### src/rtl/cpu_seq_ctrl.sv
// cpu_seq_ctrl: multi-cycle FETCH/DECODE/EXEC/MEM/WB control sequencer for an RV32I core.
// Latency: ALU/LUI/AUIPC/JAL/JALR and store 4 cycles, branch 3, load 5, plus one per memory wait cycle.
// Backpressure: holds in FETCH until imem_ready and in MEM until dmem_ready; TRAP is sticky until rst.
// Optional feature macro: SEQ_PERF_CNT_EN adds the cycles/retired performance counters.
module cpu_seq_ctrl #(
  parameter int CNT_W = 32
) (
  input  logic             clk,
  input  logic             rst,
  input  logic [6:0]       opcode,
  input  logic [2:0]       funct3,
  input  logic             branch_taken,
  input  logic             imem_ready,
  input  logic             dmem_ready,
  output logic             imem_req,
  output logic             ir_we,
  output logic             dmem_rd,
  output logic             dmem_wr,
  output logic             reg_we,
  output logic             pc_we,
  output logic [1:0]       pc_src,
  output logic [1:0]       wb_src,
  output logic             illegal,
  output logic [2:0]       state,
  output logic [CNT_W-1:0] retired,
  output logic [CNT_W-1:0] cycles
);

  localparam logic [6:0] OP_R      = 7'b0110011;
  localparam logic [6:0] OP_I      = 7'b0010011;
  localparam logic [6:0] OP_LOAD   = 7'b0000011;
  localparam logic [6:0] OP_STORE  = 7'b0100011;
  localparam logic [6:0] OP_BRANCH = 7'b1100011;
  localparam logic [6:0] OP_JAL    = 7'b1101111;
  localparam logic [6:0] OP_JALR   = 7'b1100111;
  localparam logic [6:0] OP_LUI    = 7'b0110111;
  localparam logic [6:0] OP_AUIPC  = 7'b0010111;

  typedef enum logic [2:0] {
    S_FETCH  = 3'd0,
    S_DECODE = 3'd1,
    S_EXEC   = 3'd2,
    S_MEM    = 3'd3,
    S_WB     = 3'd4,
    S_TRAP   = 3'd7
  } state_t;

  state_t r_state;

  logic w_is_load;
  logic w_is_store;
  logic w_is_branch;
  logic w_is_jal;
  logic w_is_jalr;
  logic w_legal;

  assign w_is_load   = (opcode == OP_LOAD);
  assign w_is_store  = (opcode == OP_STORE);
  assign w_is_branch = (opcode == OP_BRANCH);
  assign w_is_jal    = (opcode == OP_JAL);
  assign w_is_jalr   = (opcode == OP_JALR);

  // Opcode/funct3 legality, consulted only in DECODE
  always_comb begin
    w_legal = 1'b0;
    case (opcode)
      OP_R, OP_I, OP_JAL, OP_JALR, OP_LUI, OP_AUIPC: w_legal = 1'b1;
      OP_LOAD:   w_legal = (funct3 != 3'd3) && (funct3 != 3'd6) && (funct3 != 3'd7);
      OP_STORE:  w_legal = (funct3 <= 3'd2);
      OP_BRANCH: w_legal = (funct3 != 3'd2) && (funct3 != 3'd3);
      default:   w_legal = 1'b0;
    endcase
  end

  // Sequencer state register; TRAP only leaves through reset
  always_ff @(posedge clk or posedge rst) begin
    if (rst) begin
      r_state <= S_FETCH;
    end else begin
      case (r_state)
        S_FETCH:  if (imem_ready) r_state <= S_DECODE;
        S_DECODE: r_state <= w_legal ? S_EXEC : S_TRAP;
        S_EXEC: begin
          if (w_is_branch)                  r_state <= S_FETCH;
          else if (w_is_load || w_is_store) r_state <= S_MEM;
          else                              r_state <= S_WB;
        end
        S_MEM:    if (dmem_ready) r_state <= w_is_load ? S_WB : S_FETCH;
        S_WB:     r_state <= S_FETCH;
        S_TRAP:   r_state <= S_TRAP;
        default:  r_state <= S_TRAP;
      endcase
    end
  end

  logic       w_imem_req;
  logic       w_ir_we;
  logic       w_dmem_rd;
  logic       w_dmem_wr;
  logic       w_reg_we;
  logic       w_pc_we;
  logic [1:0] w_pc_src;
  logic [1:0] w_wb_src;
  logic       w_illegal;

  // Control decode from state plus opcode; ready/branch_taken only feed ir_we, store retire and pc_src
  always_comb begin
    w_imem_req = 1'b0;
    w_ir_we    = 1'b0;
    w_dmem_rd  = 1'b0;
    w_dmem_wr  = 1'b0;
    w_reg_we   = 1'b0;
    w_pc_we    = 1'b0;
    w_pc_src   = 2'd0;
    w_wb_src   = 2'd0;
    w_illegal  = 1'b0;
    case (r_state)
      S_FETCH: begin
        w_imem_req = 1'b1;
        w_ir_we    = imem_ready;
      end
      S_EXEC: begin
        if (w_is_branch) begin
          w_pc_we  = 1'b1;
          w_pc_src = branch_taken ? 2'd1 : 2'd0;
        end
      end
      S_MEM: begin
        w_dmem_rd = w_is_load;
        w_dmem_wr = w_is_store;
        w_pc_we   = w_is_store && dmem_ready;
      end
      S_WB: begin
        w_reg_we = 1'b1;
        w_pc_we  = 1'b1;
        w_pc_src = w_is_jal ? 2'd1 : (w_is_jalr ? 2'd2 : 2'd0);
        w_wb_src = (w_is_jal || w_is_jalr) ? 2'd2 : (w_is_load ? 2'd1 : 2'd0);
      end
      S_TRAP:  w_illegal = 1'b1;
      default: ;
    endcase
  end

  // Reset forces every output low at once, abandoning any in-flight memory request
  assign imem_req = w_imem_req & ~rst;
  assign ir_we    = w_ir_we    & ~rst;
  assign dmem_rd  = w_dmem_rd  & ~rst;
  assign dmem_wr  = w_dmem_wr  & ~rst;
  assign reg_we   = w_reg_we   & ~rst;
  assign pc_we    = w_pc_we    & ~rst;
  assign illegal  = w_illegal  & ~rst;
  assign pc_src   = rst ? 2'd0 : w_pc_src;
  assign wb_src   = rst ? 2'd0 : w_wb_src;
  assign state    = rst ? 3'd0 : r_state;

`ifdef SEQ_PERF_CNT_EN
  logic [CNT_W-1:0] r_cycles;
  logic [CNT_W-1:0] r_retired;

  // Free-running cycle and retire counters, frozen once trapped
  always_ff @(posedge clk or posedge rst) begin
    if (rst) begin
      r_cycles  <= '0;
      r_retired <= '0;
    end else if (r_state != S_TRAP) begin
      r_cycles <= r_cycles + CNT_W'(1);
      if (w_pc_we) r_retired <= r_retired + CNT_W'(1);
    end
  end

  assign cycles  = r_cycles;
  assign retired = r_retired;
`else
  assign cycles  = '0;
  assign retired = '0;
`endif

endmodule
### config.mk
export PLATFORM = asap7
export DESIGN_NAME = cpu_seq_ctrl
export DESIGN_NICKNAME = d
export VERILOG_FILES = /design/src/rtl/cpu_seq_ctrl.sv
export SDC_FILE = /design/constraint.sdc
export NUM_CORES = 1
export LEC_CHECK = 0
export BUFFER_PORTS_ARGS = -buffer_cell BUFx2_ASAP7_75t_R
export CORE_MARGIN = 2.5
export CORE_UTILIZATION = 30
export CORNER = BC
export CTS_BUF_LIST = BUFx8_ASAP7_75t_R
export DETAILED_ROUTE_END_ITERATION = 6
export PLACE_DENSITY = 0.69
export SLEW_MARGIN = 20
export SYNTH_ARGS = -nofsm -noshare
export SYNTH_HDL_FRONTEND = slang
export SYNTH_SLANG_ARGS = --single-unit
### constraint.sdc
# times in ps, capacitances in fF
create_clock -name clk -period 175 [get_ports clk]
set_input_delay 17.5 -clock clk [delete_from_list [all_inputs] [get_ports clk]]
set_output_delay 17.5 -clock clk [all_outputs]
set_load 2 [all_outputs]
## After elaboration in Yosys (flattened, before gate mapping)

Cells that the tools add are included.

| word-level totals | value |
|---|---|
| bits in registers | 3 |
| bits of input ports | 15 |
| output and inout port bits | 78 |
| logic and storage cells | 66 |

| operators by class | value |
|---|---|
| magnitude comparators | 1 |
| equality and inequality tests | 20 |
| multiplexer cells | 27 |
| bitwise logic cells | 8 |
| reduce and logical (&&, ||, !) cells | 9 |

Operator list:

| operator | count |
|---|---|
| equality test 7 x 6 -> 1 bit (second input constant) | 3 |
| equality test 7 bit (second input constant) | 3 |
| 2-to-1 mux 3 bit | 7 |
| one-hot mux 3 bit (5 select lines) | 1 |
| equality test 7 x 5 -> 1 bit (second input constant) | 2 |
| 2-to-1 mux 2 bit | 6 |
| 2-to-1 mux 1 bit | 10 |
| bitwise AND 1 bit | 7 |
| equality test 7 x 2 -> 1 bit (second input constant) | 1 |
| equality test 3 x 2 -> 1 bit (second input constant) | 2 |
| equality test 3 bit (second input constant) | 2 |
| inequality test 3 x 2 -> 1 bit (second input constant) | 2 |
| inequality test 3 bit (second input constant) | 2 |
| OR reduction 6 bit | 1 |
| logical AND 1 bit | 4 |
| inequality test 2 bit (second input constant) | 2 |
| one-hot mux 1 bit (4 select lines) | 1 |
| one-hot mux 2 bit (2 select lines) | 1 |
| equality test 3 x 1 -> 1 bit (second input constant) | 1 |
| less-or-equal comparator 3 x 2 -> 1 bit (second input constant) | 1 |
| logical NOT 3 bit | 1 |
| one-hot mux 1 bit (3 select lines) | 1 |
| logical OR 1 bit | 2 |
| AND reduction 2 bit | 1 |
| inverter 1 bit | 1 |

## Logic depth before layout (Yosys ltp)

Gate-level depths: netlist of the first run.

| logic depth | value |
|---|---|
| depth after elaboration | 6 |
| gate-level depth with buffers | 6 |
| depth with buffers taken out | 5 |

## Worst setup path before layout of the first run

OpenSTA, ideal clock, no wires.

| timing path | value |
|---|---|
| path type | register to output |
| start point | reg r_state[0] |
| end point | out pc_src[0] |
| data arrival time | 139.4 ps |
| setup slack | 18.1 ps |
| cell stages (with the launch flop) | 6 |
| cell sequence | DFFASRHQNx1 BUFx3 NAND2x1 NOR2x1 AO33x2 AND2x2 |

| between the ends | value |
|---|---|
| longest elaborated chain between the ends | 3 |

Ends and longest elaborated chain:

| element | line | RTL |
|---|---|---|
| start, declared | 48 | `state_t r_state;` |
| start signal, assigned | 82 | `S_DECODE: r_state <= w_legal ? S_EXEC : S_TRAP;` |
| start signal, assigned | 88 | `S_MEM: if (dmem_ready) r_state <= w_is_load ? S_WB : S_FETCH;` |
| equality test 3 bit or equality test 3 x 2 -> 1 bit (tied branches) | 117 | `case (r_state)` |
| one-hot mux 2 bit (2 select lines) * | 117 |  |
| 2-to-1 mux 2 bit * | 152 | `assign pc_src = rst ? 2'd0 : w_pc_src;` |
| end, declared | 21 | `output logic [1:0] pc_src,` |

Every way passes the cells marked *; elsewhere a longest branch is shown, timed or not.

## Worst setup path in the final report of the first run

Ends and elaborated chain as after synthesis.

==> results of run 1 <==
==> layer usage <==
metal | GRT usage, % | up-vias | routed length, um
M4 | 3.23 | 49 | 80
M2 | 6.37 | 500 | 147
M6 | 0 | 0 | 0
M3 | 5.45 | 134 | 154
M5 | 3.60 | 0 | 72
M1 | - | 417 | -
M7 | 0 | - | 0
==> cells in the final DEF (no fill, tap or decap), types with 4 or more instances in the layout <==
| master | n |
|---|---|
| INVx1_ASAP7_75t_R | 10 |
| AND2x2_ASAP7_75t_R | 4 |
| AND3x1_ASAP7_75t_R | 6 |
| BUFx2_ASAP7_75t_R | 21 |
| NOR2x1_ASAP7_75t_R | 4 |
| OA21x2_ASAP7_75t_R | 8 |
| NAND2x1_ASAP7_75t_R | 7 |
| BUFx3_ASAP7_75t_R | 12 |
| TIELOx1_ASAP7_75t_R | 64 |
| BUFx6f_ASAP7_75t_R | 6 |
==> worst paths after layout <==
| path | depth (start not counted) | slack, ps | to | startpoint |
|---|---|---|---|---|
| setup / recovery | 6 | -18 | pc_src[0] | r_state[0] |
| hold / removal | 3 | 10 | r_state[0] | rst |
| setup reg to reg | 8 | 4 | r_state[2] | r_state[0] |
| hold reg to reg | 3 | 66 | r_state[1] | r_state[1] |
| max in group asynchronous | 3 | 152 | r_state[2] | rst |
| min in group clk | 3 | 19 | r_state[2] | dmem_ready |
==> final cells by class <==
type	instances	area (sq um)
tie	67	2.93
timing repair buffer	39	3.46
tap	46	1.34
clock buffer	3	0.525
clock inverter	1	0.0437
sequential	3	1.14
inverter	13	0.656
multi-input combinational	57	6.65
fill	258	24.2
==> what timing repair did <==
action	in CTS	in global routing
setup buffers	5	1
setup endpoints to repair	9	10
gates resized for setup	14	7
hold buffers	1	0
cloned	0	0
hold endpoints to repair	3	0
pin swaps	6	3
==> tightest hold or removal path: cells and delay by family <==
| family | cells | cell delay [ps] |
|---|---|---|
| buffers and inverters | 3 | 41 |
==> metrics by stage <==
stage / hold slack [ps] / instances / power (mW)
6_report: 9.94 / 229 / 0.463
2_1_floorplan: 27.8 / 210 / 0.273
5_1_grt: 11.7 / 229 / 0.480
3_5_place_dp: 35.3 / 219 / 0.303
4_1_cts: 9.99 / 229 / 0.446
3_3_place_gp: 34.6 / 219 / 0.302
==> cell families (layout without fill, tap and decap cells) <==
kind of cell           after synthesis  count (layout)  synth area share (%)
AND/OR/NAND/NOR                     39              39                  31.4
flip-flops                           3               3                  8.51
buffers and inverters               83              56                  43.7
AO/OA/AOI/OAI                       18              18                  15.7
other                                2              67                 0.654
==> power by group through the flow <==
stage	Clock [mW]	Combinational (mW)	Sequential (mW)
6_report	0.0939	0.319	0.0501
5_1_grt	0.0965	0.333	0.0506
4_1_cts	0.0946	0.302	0.0494
3_5_place_dp	0	0.241	0.0626
3_3_place_gp	0	0.240	0.0621
2_1_floorplan	0	0.222	0.0510
==> reports/metrics.cfg, run 1 <==
[logic_synthesis]
syn-instance-count = 145
ys_seq_elements = 3
synth.cell_area_sq_um = 13.4
async_flop_share_pct = 100
postSynthAreaPerCell_sq_um = 0.0922
synth_flop_cell = DFFASRHQNx1_ASAP7_75t_R
synth_top_area_share_pct = 36.0
synth_seq_area_share_pct = 8.51
most_common_library_cells_after_synthesis = BUFx2_ASAP7_75t_R (66), INVx1_ASAP7_75t_R (9), OA21x2_ASAP7_75t_R (8)
synth_most_common_cell = BUFx2_ASAP7_75t_R
yosys_warnings = 1
synthDistinctLibCells = 28
yosys.area.top_type = BUFx2_ASAP7_75t_R
synth.top_cells.by_area = BUFx2_ASAP7_75t_R (36%), DFFASRHQNx1_ASAP7_75t_R (8.5%), OA21x2_ASAP7_75t_R (6.1%)

[sta]
final.setup_skew_ps = 0.353
postLayoutSetupSlackWorst_ps = -18.2
max_slew.worst_pin.slew_ps = 33.6
totalNegativeSetupSlack_ps = -62.7
max_freq_ghz = 5.18
finish_stage_setup_viols = 8
worst_slew_margin_rel_pct = 89.5
grt_setup_unrepaired = yes
timing_hold_violations_final = 0
fin_crit_sh_pct = 110
final_period_minus_worst_setup_slack_ps = 193
drv_slew = 0

[setup_path]
critical_path_class = flip-flop to output port
critPathTopFamily = simple AND/OR/NAND/NOR gates
max_fanout_on_critical_path = 3
end_kind = output port
delay_of_the_slowest_critical_path_stage_ps = 41
library_cell_contributing_the_largest_single_delay_on_the_critical_path = DFFASRHQNx1_ASAP7_75t_R
path_cells = BUFx3 -> NAND2x1 -> NOR2x1 -> AO33x2 -> AND2x2 -> BUFx2
cp_data_arrival_time_ps = 176
cp_required_ps = 158
worst_setup_path_start_kind = flip-flop
critical_path_buf_inv_count = 2

[routing]
routedWlPerCell_um = 1.99
drc_marker_count_from_the_first_detailed_route_iteration = 28
wl_um = 455
antenna_violating_nets_post_route = 0
drt_pass1_iterations = 2
vias = 1100
route.detailed.vias_per_inst = 4.80
detail_route.drc_violations = 0

[place]
post-dp-hpwl_um = 415
portBuffers = 28
globalplace.congestion = 0.482
place_area_sq_um = 14.9
placement.setup.worst_slack_ps = 5.24

[layout]
largest_reg_flops = 3
top_reg_by_flops = r_state
post-route-util_pct = 40.9
number_of_nets_in_the_layout = 199
biggestRegsByFlops = r_state (3)
share_of_cells_above_drive_strength_1_pct = 37.2
antenna_cells_inserted = 0
syn2layout_area_growth_pct = 25.2
layout.cell_area.non_filler_sq_um = 16.7

[grt]
maximum_number_of_pins_on_one_net_before_global_route_repair = 11
groute.usage.overall_pct = 3.68
grt_remaining_overflow = 0
global_route_wire_length_before_repair_um = 612
number_of_global_route_vias_before_repair = 1047

[outcome]
failed_checks = negative setup slack
status = finished with violations

[run]
timing.max_cap.violations = 0

[cts]
path_clk_slew_ps = 7
cts.htree.levels = 1
cts-buffers-inserted = 3
clkLatencyLatePin_ps = 30
clk_path_buf_depth = 2
tritoncts = done
cts.sinks = 3
clk_root_buffer_cell = BUFx8_ASAP7_75t_R

[power]
power.ir.vdd_worst_v = 0.00669
p_seq_share_pct = 10.8
power_switching_uw = 185
power_leakage_nw = 8.86
share_comb_of_total_power_pct = 68.9
power.share.switching_pct = 39.9
cellInternalPower_uw = 278
clock_group_share_of_total_power_pct = 20.3
pwr_per_cell_area_mw_per_mm2 = 27700

[die]
initial_utilization_pct = 32.7
core_area_sq_um = 40.9
chipHeight_um = 11.7
chipWidth_um = 11.7
floorplan.die_area_sq_um = 136
top_level_ports = 93
number_of_core_rows = 23

[hold_path]
hp-class = primary input to async pin

(Power assumes the default switching activity.)
==> run 2: changes to the inputs <==
GPL_ROUTABILITY_DRIVEN = 0   (was default)
REMOVE_ABC_BUFFERS = 1   (was default)
==> run 2 against run 1 <==
The run still ends with negative setup slack unresolved; sequential share of layout area is 0.25 points lower; sequential power is 26% higher; setup slack worse by 1.1 ps; clock power grew 3.4%; critical endpoint is now pc_we; critical path depth decreased by 1; wire length rose by 0.88%; clock skew grew 0.70 ps; maximum frequency down 0.58%; design area up 3.8%; global-route usage up 0.22 points; first-iteration DRC count decreased by 46%.
==> reports/metrics.cfg, run 2 (synthesis gave the netlist of run 1 again) <==
[outcome]
status = finished with violations
failed_checks = negative setup slack

[die]
number_of_core_rows = 23
initial_utilization_pct = 32.7
chipHeight_um = 11.7
floorplan.die_area_sq_um = 136
top_level_ports = 93
chipWidth_um = 11.7
core_area_sq_um = 40.9

[layout]
layout.cell_area.non_filler_sq_um = 17.4
number_of_nets_in_the_layout = 203
biggestRegsByFlops = r_state (3)
mostFrequentLayoutCell = TIELOx1_ASAP7_75t_R
largest_reg_flops = 3
antenna_cells_inserted = 0
syn2layout_area_growth_pct = 30.0
top_reg_by_flops = r_state
most_used_cells_in_the_layout_excluding_fill_and_tap_cells = TIELOx1_ASAP7_75t_R (64), BUFx2_ASAP7_75t_R (19), BUFx3_ASAP7_75t_R (17), INVx1_ASAP7_75t_R (10), OA21x2_ASAP7_75t_R (8)
share_of_cells_above_drive_strength_1_pct = 39.6

[sta]
max_slew.worst_pin.slew_ps = 47.6
finish_stage_setup_viols = 10
postLayoutSetupSlackWorst_ps = -19.3
fin_crit_sh_pct = 111
final_period_minus_worst_setup_slack_ps = 194
grt_setup_unrepaired = yes
final.setup_skew_ps = 1.06
max_freq_ghz = 5.15
timing_hold_violations_final = 0
drv_slew = 0
worst_slew_margin_rel_pct = 85.1

[grt]
number_of_global_route_vias_before_repair = 1116
grt_remaining_overflow = 0
groute.usage.overall_pct = 3.90
global_route_wire_length_before_repair_um = 642
maximum_number_of_pins_on_one_net_before_global_route_repair = 11

[cts]
clk_path_buf_depth = 2
path_clk_slew_ps = 7
cts-buffers-inserted = 3
cts.htree.levels = 1
tritoncts = done
clk_root_buffer_cell = BUFx8_ASAP7_75t_R
clkLatencyLatePin_ps = 31
cts.sinks = 3

[power]
share_comb_of_total_power_pct = 66.7
power_leakage_nw = 9.56
pwr_per_cell_area_mw_per_mm2 = 27700
power.share.switching_pct = 40.7
p_seq_share_pct = 13.1
clock_group_share_of_total_power_pct = 20.2
cellInternalPower_uw = 286
power.ir.vdd_worst_v = 0.00631
power_switching_uw = 196

[setup_path]
critical_path_class = flip-flop to output port
max_fanout_on_critical_path = 4
cp_required_ps = 158
cp_data_arrival_time_ps = 177
end_kind = output port
worst_setup_path_start_kind = flip-flop

[routing]
route.detailed.vias_per_inst = 4.78
wl_um = 459
drc_marker_count_from_the_first_detailed_route_iteration = 15
detail_route.drc_violations = 0
vias = 1114
routedWlPerCell_um = 1.97
antenna_violating_nets_post_route = 0
drt_pass1_iterations = 2

[place]
portBuffers = 28
post-dp-hpwl_um = 424
placement.setup.worst_slack_ps = 8.20
place_area_sq_um = 15.1

[hold_path]
hp-class = primary input to async pin

[run]
timing.max_cap.violations = 0

## run 2: cell types whose count changed in the layout (fill, tap and decap cells not counted), sizes merged
| cell | delta |
|---|---|
| BUF | +4 |
## run 2: final cells by class
| cell class | instances | area [sq um] |
|---|---|---|
| tap | 46 | 1.34 |
| clock buffer | 3 | 0.525 |
| sequential | 3 | 1.14 |
| clock inverter | 1 | 0.0437 |
| fill | 245 | 23.5 |
| multi-input combinational | 57 | 6.88 |
| inverter | 13 | 0.656 |
| timing repair buffer | 43 | 3.86 |
| tie | 67 | 2.93 |
## run 2: repair_timing
item | in CTS | in global routing
setup buffers | 7 | 1
endpoints found under the hold margin | 3 | 0
gates resized for setup | 17 | 9
setup endpoints to repair | 9 | 11
pin swaps | 12 | 5
hold buffers | 1 | 0
## run 2: path summary, 6_finish.rpt
check | to | start | slack, ps | depth (start not counted)
worst max-delay path | pc_we | r_state[1] | -19 | 5
worst min-delay path | r_state[2] | rst | 9 | 3
worst max register to register | r_state[2] | r_state[1] | 4 | 6
worst min register to register | r_state[1] | r_state[2] | 72 | 3
max in group asynchronous | r_state[1] | rst | 151 | 3
min in group clk | r_state[2] | dmem_ready | 18 | 3
## run 2: metal layers
| layer | GRT usage [%] | wire length, um | vias to the layer above |
|---|---|---|---|
| M1 | - | - | 425 |
| M2 | 6.06 | 133 | 513 |
| M3 | 6.43 | 177 | 124 |
| M4 | 3.91 | 85 | 52 |
| M5 | 3.24 | 62 | 0 |
| M6 | 0 | 0 | 0 |
| M7 | 0 | 0 | - |
## run 2: power groups by stage
stage | clock (mW) | sequential (mW) | combinational, mW
floorplan | 0 | 0.0822 | 0.140
global placement | 0 | 0.0621 | 0.244
detailed placement | 0 | 0.0627 | 0.244
CTS | 0.0980 | 0.0624 | 0.300
global route | 0.100 | 0.0640 | 0.336
finish | 0.0971 | 0.0632 | 0.321
## run 2: through the flow
stage | hold slack, ps | power (mW) | TNS (ps) | util [%] | instances
after floorplan | 6.63 | 0.222 | 0 | - | 140
after global placement | 34.3 | 0.306 | 0 | 36.8 | 221
after detailed placement | 34.7 | 0.307 | 0 | 36.8 | 221
after CTS | 8.47 | 0.460 | -93.1 | 41.0 | 233
after global routing | 10.7 | 0.500 | -125 | 42.5 | 233
final | 9.26 | 0.481 | -87.3 | 42.5 | 233
## run 2: critical path, cell delays in order (launching register included)
cell	delay, ps
DFFASRHQNx1_ASAP7_75t_R	58
NOR2x2_ASAP7_75t_R	15
BUFx6f_ASAP7_75t_R	15
AND5x2_ASAP7_75t_R	28
OA21x2_ASAP7_75t_R	17
BUFx6f_ASAP7_75t_R	12
